===== config.mk =====
export PLATFORM = asap7
export DESIGN_NAME = object_spawn_scheduler
export DESIGN_NICKNAME = d
export VERILOG_FILES = /design/src/rtl/object_spawn_scheduler.sv
export SDC_FILE = /design/constraint.sdc
export NUM_CORES = 1
export LEC_CHECK = 0
export BUFFER_PORTS_ARGS = -buffer_cell BUFx2_ASAP7_75t_R
export CAP_MARGIN = 10
export CORE_MARGIN = 0.75
export CORE_UTILIZATION = 53
export CORNER = TC
export DETAILED_ROUTE_END_ITERATION = 10
export GPL_ROUTABILITY_DRIVEN = 0
export PLACE_DENSITY = 0.9
export SLEW_MARGIN = 25
export SYNTH_ARGS = -nofsm -noshare
export SYNTH_HDL_FRONTEND = slang
export SYNTH_SLANG_ARGS = --single-unit

===== constraint.sdc =====
# times in ps, capacitances in fF
create_clock -name clk -period 1180 [get_ports clk]
set_input_delay 118 -clock clk [delete_from_list [all_inputs] [get_ports clk]]
set_output_delay 118 -clock clk [all_outputs]
set_load 2 [all_outputs]

===== src/rtl/object_spawn_scheduler.sv =====
// Arbitrates attack/platform spawn requests round-robin, allocates the lowest free
// collider slot, delivers the descriptor over a valid/ready load, and tracks occupancy.
module object_spawn_scheduler #(
  parameter int SLOTS  = 30,
  parameter int SLOT_W = 5,
  parameter int DATA_W = 48
) (
  input  logic              clk,
  input  logic              clk_reset,
  input  logic              stage_clear,
  input  logic              atk_req,
  input  logic [DATA_W-1:0] atk_data,
  output logic              atk_ack,
  input  logic              plt_req,
  input  logic [DATA_W-1:0] plt_data,
  output logic              plt_ack,
  input  logic [SLOTS-1:0]  slot_release,
  output logic              load_valid,
  output logic [SLOT_W-1:0] load_slot,
  output logic [DATA_W-1:0] load_data,
  input  logic              load_ready,
  output logic [SLOTS-1:0]  busy_map,
  output logic [SLOT_W:0]   active_count,
  output logic              pool_full
);

  typedef enum logic {IDLE, LOAD} state_t;
  typedef enum logic {SRC_ATK, SRC_PLT} src_t;

  state_t              state, state_next;
  src_t                last_grant, last_grant_next;
  logic [SLOTS-1:0]    busy_next;
  logic [SLOTS-1:0]    alloc_onehot;
  logic [SLOT_W-1:0]   free_idx;
  logic                grant_atk, grant_plt;
  logic                load_valid_next;
  logic [SLOT_W-1:0]   load_slot_next;
  logic [DATA_W-1:0]   load_data_next;

  function automatic logic [SLOT_W-1:0] lowest_free(input logic [SLOTS-1:0] map);
    logic [SLOT_W-1:0] idx;
    idx = '0;
    for (int i = SLOTS - 1; i >= 0; i--) begin
      if (!map[i]) idx = SLOT_W'(i);
    end
    return idx;
  endfunction

  function automatic logic [SLOT_W:0] popcount(input logic [SLOTS-1:0] map);
    logic [SLOT_W:0] cnt;
    cnt = '0;
    for (int i = 0; i < SLOTS; i++) begin
      cnt = cnt + (SLOT_W+1)'(map[i]);
    end
    return cnt;
  endfunction

  // Free index uses the registered map, so a release only frees capacity next cycle.
  assign free_idx = lowest_free(busy_map);

  always_comb begin
    state_next      = state;
    last_grant_next = last_grant;
    grant_atk       = 1'b0;
    grant_plt       = 1'b0;
    alloc_onehot    = '0;
    load_valid_next = load_valid;
    load_slot_next  = load_slot;
    load_data_next  = load_data;
    busy_next       = busy_map & ~slot_release;

    if (stage_clear) begin
      state_next      = IDLE;
      load_valid_next = 1'b0;
      busy_next       = '0;
    end else begin
      case (state)
        IDLE: begin
          if (!pool_full) begin
            if (atk_req && plt_req) begin
              grant_atk = (last_grant == SRC_PLT);
              grant_plt = (last_grant == SRC_ATK);
            end else begin
              grant_atk = atk_req;
              grant_plt = plt_req;
            end
          end
          if (grant_atk || grant_plt) begin
            alloc_onehot    = {{(SLOTS-1){1'b0}}, 1'b1} << free_idx;
            busy_next       = busy_next | alloc_onehot;
            load_slot_next  = free_idx;
            load_data_next  = grant_atk ? atk_data : plt_data;
            load_valid_next = 1'b1;
            last_grant_next = grant_atk ? SRC_ATK : SRC_PLT;
            state_next      = LOAD;
          end
        end
        LOAD: begin
          if (load_ready) begin
            load_valid_next = 1'b0;
            state_next      = IDLE;
          end
        end
        default: begin
          state_next      = IDLE;
          load_valid_next = 1'b0;
        end
      endcase
    end
  end

  // Count and full flag are derived from busy_next so they register with the map.
  always_ff @(posedge clk or negedge clk_reset) begin
    if (!clk_reset) begin
      state        <= IDLE;
      last_grant   <= SRC_PLT;
      busy_map     <= '0;
      active_count <= '0;
      pool_full    <= 1'b0;
      atk_ack      <= 1'b0;
      plt_ack      <= 1'b0;
      load_valid   <= 1'b0;
      load_slot    <= '0;
      load_data    <= '0;
    end else begin
      state        <= state_next;
      last_grant   <= last_grant_next;
      busy_map     <= busy_next;
      active_count <= popcount(busy_next);
      pool_full    <= &busy_next;
      atk_ack      <= grant_atk;
      plt_ack      <= grant_plt;
      load_valid   <= load_valid_next;
      load_slot    <= load_slot_next;
      load_data    <= load_data_next;
    end
  end

endmodule


# Yosys cells after proc, flatten, opt, wreduce, memory -nomap -nowiden
# Cells that the tools add are included.
# W data, S select, Z words.
word_totals:
  memories: 0
  latch_bits: 0
  mem_bits_ro: 0
  ram_bits: 0
  register_bits: 95
op_classes:
  n_div: 0
  n_bitwise: 6
  shifts: 1
  eq_ne: 2
  addsub: 29
  n_mul: 0
  order_cmp: 0
  n_reduce_logical: 5
  mux: 55
op_table:
  columns: ["op", "n"]
  rows:
  - ["$mux W5", 30]
  - ["$add A6 B1 Y6", 24]
  - ["$mux W30", 3]
  - ["$mux W48", 1]
  - ["$and A30 B30 Y30", 1]
  - ["$not A30 Y30", 1]
  - ["$or A30 B30 Y30", 1]
  - ["$reduce_and A30 Y1", 1]
  - ["$shl A1 B5 Y30 const A", 1]
  - ["$mux W1", 19]
  - ["$add A5 B1 Y6", 1]
  - ["$ne A3 B3 Y1 const B", 2]
  - ["$add A4 B1 Y5", 1]
  - ["$add A3 B1 Y4", 1]
  - ["$pmux W1 S2", 2]
  - ["$add A2 B1 Y3", 1]
  - ["$not A1 Y1", 3]
  - ["$reduce_and A3 Y1", 1]
  - ["$add A1 B1 Y2", 1]
  - ["$reduce_and A2 Y1", 1]
  - ["$logic_and A1 B1 Y1", 1]
  - ["$logic_or A1 B1 Y1", 1]

# Logic depth before layout (Yosys ltp)
depth:
  depth_word: 64
  mapped_depth: 28
  mapped_depth_nobuf: 28

# Worst setup path before layout
# No wires, ideal clock.
synth_timing:
  path_kind: "input port to flip-flop"
  from: "in plt_req"
  to: "reg active_count[3]"
  slack_ps: 272.2
  n_path_buf: 2
  arrival_time_ps: 889.0
  required_time_ps: 1161.2
  path_stages: 26
  cell_sequence: "NOR2x1 > OR3x1 > BUFx2 > OR4x1 > BUFx2 > OR4x1 > OA21x2 > XNOR2x2 > XNOR2x2 > AND2x2 > FAx1 > INVx1 > FAx1 > INVx1 > FAx1 > INVx1 > FAx1 > INVx1 > FAx1 > INVx1 > AND3x1 > FAx1 > FAx1 > XOR2x2 > XNOR2x2 > XNOR2x2"
synth_via:
  elab_chain_len: 38
  word_cells_on_any_way: 42
  cone_classes: "add/sub: 29; mux: 11; reduce/logical: 2"
synth_rtl:
  columns: ["element", "line", "rtl"]
  rows:
  - ["start, declared", "14", "input logic plt_req,"]
  - ["$logic_and A1 B1 Y1", "80", "if (atk_req && plt_req) begin"]
  - ["$mux W1", "80", null]
  - ["$mux W1", "79", "if (!pool_full) begin"]
  - ["$mux W1", "77", "case (state)"]
  - ["$mux W1", "72", "if (stage_clear) begin"]
  - ["$logic_or A1 B1 Y1 (*)", "88", "if (grant_atk || grant_plt) begin"]
  - ["$mux W30 (*)", "88", null]
  - ["$mux W30 (*)", "77", null]
  - ["$mux W30 (*)", "72", null]
  - ["$add A1 B1 Y2", "53", "cnt = cnt + (SLOT_W+1)'(map[i]);"]
  - ["$add A2 B1 Y3", "53", null]
  - ["$add A3 B1 Y4", "53", null]
  - ["$add A4 B1 Y5", "53", null]
  - ["$add A5 B1 Y6", "53", null]
  - ["$add A6 B1 Y6 (23 in series)", "53", null]
  - ["$add A6 B1 Y6 (*)", "53", null]
  - ["end signal, assigned", "129", "active_count <= popcount(busy_next);"]
  - ["end, declared", "23", "output logic [SLOT_W:0] active_count,"]
# Mark *: on every way between the ends. The rest lies on a longest branch, timed or not. The select of a mux whose other input is x is not followed.
# A chain may end at the register's enable or synchronous reset.

# Worst setup path after layout
layout_timing:
  from: "reg busy_map[24]"
  to: "reg active_count[3]"
layout_via:
  elab_chain_len: 59
  word_cells_on_any_way: 60
  cone_classes: "add/sub: 29; shift: 1; mux: 28; bitwise: 2"
layout_rtl:
  columns: ["element", "line", "rtl"]
  rows:
  - ["start, declared", "22", "output logic [SLOTS-1:0] busy_map,"]
  - ["start signal, assigned", "128", "busy_map <= busy_next;"]
  - ["$mux W5 (25 in series)", "44", "if (!map[i]) idx = SLOT_W'(i);"]
  - ["$shl A1 B5 Y30", "89", "alloc_onehot = {{(SLOTS-1){1'b0}}, 1'b1} << free_idx;"]
  - ["$or A30 B30 Y30", "90", "busy_next = busy_next | alloc_onehot;"]
  - ["$mux W30", "88", null]
  - ["$mux W30 (*)", "77", null]
  - ["$mux W30 (*)", "72", null]
  - ["$add A1 B1 Y2", "53", null]
  - ["$add A2 B1 Y3", "53", null]
  - ["$add A3 B1 Y4", "53", null]
  - ["$add A4 B1 Y5", "53", null]
  - ["$add A5 B1 Y6", "53", null]
  - ["$add A6 B1 Y6 (23 in series)", "53", null]
  - ["$add A6 B1 Y6 (*)", "53", null]
# Mark *: on every way between the ends. The rest lies on a longest branch, timed or not.

==> flow_summary.json <==
{
  "seq_area_frac_synth": 0.388,
  "critical_path_class": "reg -> reg",
  "clock_sinks": 94,
  "multi_input_area_um2": 46.1,
  "reg2reg_from": "busy_map[24]",
  "irDropWorstVdd_mv": 0.738,
  "die_area_um2": 215,
  "fin_crit_sh": 0.818,
  "rrSetupSlack_ps": 215,
  "drv_slew": 0,
  "hpwl_um": 1830,
  "final_core_util": 0.676,
  "m2Wirelength_um": 674,
  "critPathMaxStageDelay_ps": 86,
  "cts_tree": "built",
  "fill_cells": 933,
  "cts_setup_buffers": 0,
  "hold_buffers": 0,
  "die_w_um": 14.7,
  "hp-class": "reg -> reg",
  "synth_top_cell_area_share": 0.388,
  "maxCapViolCount": 0,
  "netlist_instances": 723,
  "layout.area.seq_um2": 35.6,
  "min-delay-start": "load_data[0]",
  "end_kind": "flip-flop",
  "cp.required_ps": 1230,
  "cts.path.max_buffers": 2,
  "grt_first_pass_wirelength_um": 3450,
  "diodes": 0,
  "ant_nets": 0,
  "final_layout_size_suffix_gt1_frac": 0.387,
  "fin_crit_ps": 965,
  "dr.pass1.iters": 4,
  "vias_per_cell": 6.63,
  "crit_chain": "OR4x1 > OA211x2 > OAI21x1 > AOI21x1 > AO21x1 > AO21x2 > OA22x2 > XOR2x2 > NAND2x1 > XNOR2x2 > FAx1 > FAx1 > FAx1 > INVx1 > FAx1 > INVx1 > FAx1 > INVx1 > FAx1 > FAx1 > XOR2x2 > XNOR2x2 > XNOR2x2",
  "syn_area_per_cell_um2": 0.127,
  "wl_m3_um": 1090,
  "crit_slowest_cell": "DFFASRHQNx1",
  "synth_area_um2": 91.9,
  "rsz0062_at_grt": "false",
  "setup_tns_ps": 0,
  "slew_headroom": 0.337,
  "htree_levels": 3,
  "min_path_cells": 1,
  "syn_to_final_growth_pct": 25.0,
  "powerDensity_nw_per_um2": 1880,
  "drc": 0,
  "synth_top_cell_by_area": "DFFASRHQNx1",
  "outcome": "finished clean",
  "core.rowCount": 48,
  "wl_m4_um": 379,
  "path_max_fanout": 7,
  "dr_total_vias": 7462,
  "dp_slack_ps": 206,
  "setup_slack_ps": 215,
  "final_nets": 1174,
  "synth_common_cells": "INVx1 (175), DFFASRHQNx1 (94), NAND2x1 (63)",
  "die_h_um": 14.7,
  "tightest_slew_ps": 212,
  "rr_endpoint": "active_count[3]",
  "critical_path.most_common_cell": "FAx1",
  "path_clk_slew_ps": 26,
  "grt_max_degree": 63,
  "start_util": 0.541,
  "design.core.area_um2": 170,
  "cp_data_arrival_time_ps": 1015,
  "clock_skew_ps": 5.06,
  "ios": 225,
  "avgRoutedWirePerCell_um": 2.00,
  "insertion_delay_ps": 66,
  "synth_most_common_cell": "INVx1",
  "synth_ff_type": "DFFASRHQNx1",
  "cts-resized-gates": 0,
  "grt_usage": 0.128,
  "grt_pass1_vias": 6932,
  "ys_async_sr_fraction": 1.00,
  "ys_warn_count": 1,
  "synth_area_leaders": "DFFASRHQNx1 (39%), INVx1 (8.3%), AOI21x1 (6.7%)",
  "drt-total-wl_um": 2250,
  "cts_buffers": 9,
  "leakage_nw": 86.5,
  "drt_iter0_drc": 219,
  "cts-root-buf": "BUFx4",
  "max_freq_mhz": 1040,
  "grt_overflow_total": 0,
  "ys_ff_latch": 94,
  "hold_end": "load_data[0]",
  "yosysUniqueCellTypes": 40,
  "final-setup-viol-count": 0,
  "port_buffers": 223,
  "reg2reg_depth": 23,
  "start_kind": "flip-flop",
  "hold_viol_final": 0
}
==> sequential cells by signal, indices dropped and copies added (netlist names) <==
signal        count
last_grant        1
load_slot         5
state             1
pool_full         1
atk_ack           1
active_count      5
busy_map         30
plt_ack           1
load_data        48
load_valid        1
==> report_power, final <==
| part | internal, W | switching [W] | total (W) |
|---|---|---|---|
| Combinational | 0.0000298 | 0.0000387 | 0.0000685 |
| Sequential | 0.0000849 | 0.00000853 | 0.0000935 |
| Clock | 0.0000234 | 0.0000303 | 0.0000537 |
==> cell families after synthesis <==
logic type,after synthesis,synth area share
AO/OA/AOI/OAI,186,0.238
XOR/XNOR,16,0.0279
adder cells (fa/ha/maj),23,0.0471
buffers and inverters,210,0.110
flip-flops,94,0.388
other,2,0.000951
AND/OR/NAND/NOR,192,0.189
==> cells in the final DEF, fill, tap and decap left out, types with 2 or more instances in the layout <==
master and n:
AND2x2 32, AND3x1 4, AND4x1 5, AND5x1 4, AO21x1 29, AO21x2 3, AO221x1 2, AO31x2 2
AO32x1 3, AOI21x1 53, AOI22x1 2, BUFx2 225, BUFx3 6, BUFx4 9, DFFASRHQNx1 94, FAx1 18
INVx1 175, INVx2 4, INVx4 2, MAJx2 5, NAND2x1 63, NOR2x1 40, OA211x2 53, OA21x2 9
OA22x2 11, OAI21x1 5, OAI22x1 10, OR2x2 13, OR3x1 18, OR4x1 8, TIEHIx1 94, XNOR2x2 10
XOR2x2 6
==> per-layer routing <==
metal,track usage,vias up,part of all wire
M5,0.0386,2,0.048
M7,0,-,0
M4,0.0430,130,0.17
M3,0.260,644,0.48
M2,0.284,3906,0.30
M1,-,2780,-
M6,0,0,0
==> how the worst max path moves through the flow <==
stage | from | end | slack, ps | cells past startpoint
finish | busy_map[24] | active_count[3] | 215 | 23
global route | busy_map[25] | active_count[3] | 168 | 27
CTS | busy_map[22] | active_count[3] | 213 | 27
detailed placement | atk_req | active_count[3] | 206 | 25
global placement | atk_req | active_count[3] | 221 | 25
floorplan | plt_req | active_count[3] | 272 | 26
==> critical path: cells and delay by family, from the launching register on <==
kind                       cells  cell delay, ps
AOI/OAI and AO/OA              6             194
DFF                            1              86
adders and majority gates      7             374
buffers and inverters          3              58
xor gates and xnor gates       5             177
and+or+nand+nor                2              57
==> area by class of cell <==
type | count | area share
Clock buffer | 14 | 0.0132
Clock inverter | 2 | 0.00152
Inverter | 179 | 0.0686
Multi-Input combinational cell | 417 | 0.401
Sequential cell | 94 | 0.310
Tap cell | 96 | 0.0244
Tie cell | 95 | 0.0361
Timing Repair Buffer | 228 | 0.145
==> stage by stage <==
step | power, W | area, um2 | cells | hold WS (ps)
after global placement | 0.000163 | 113 | 1109 | 57.2
after CTS | 0.000217 | 115 | 1125 | 56.7
final | 0.000216 | 115 | 1125 | 56.2
after floorplan | 0.000138 | 96.0 | 816 | 56.0
after global routing | 0.000224 | 115 | 1125 | 57.7
after detailed placement | 0.000164 | 113 | 1109 | 57.8
Note: power is estimated with default switching activity, not from simulation.
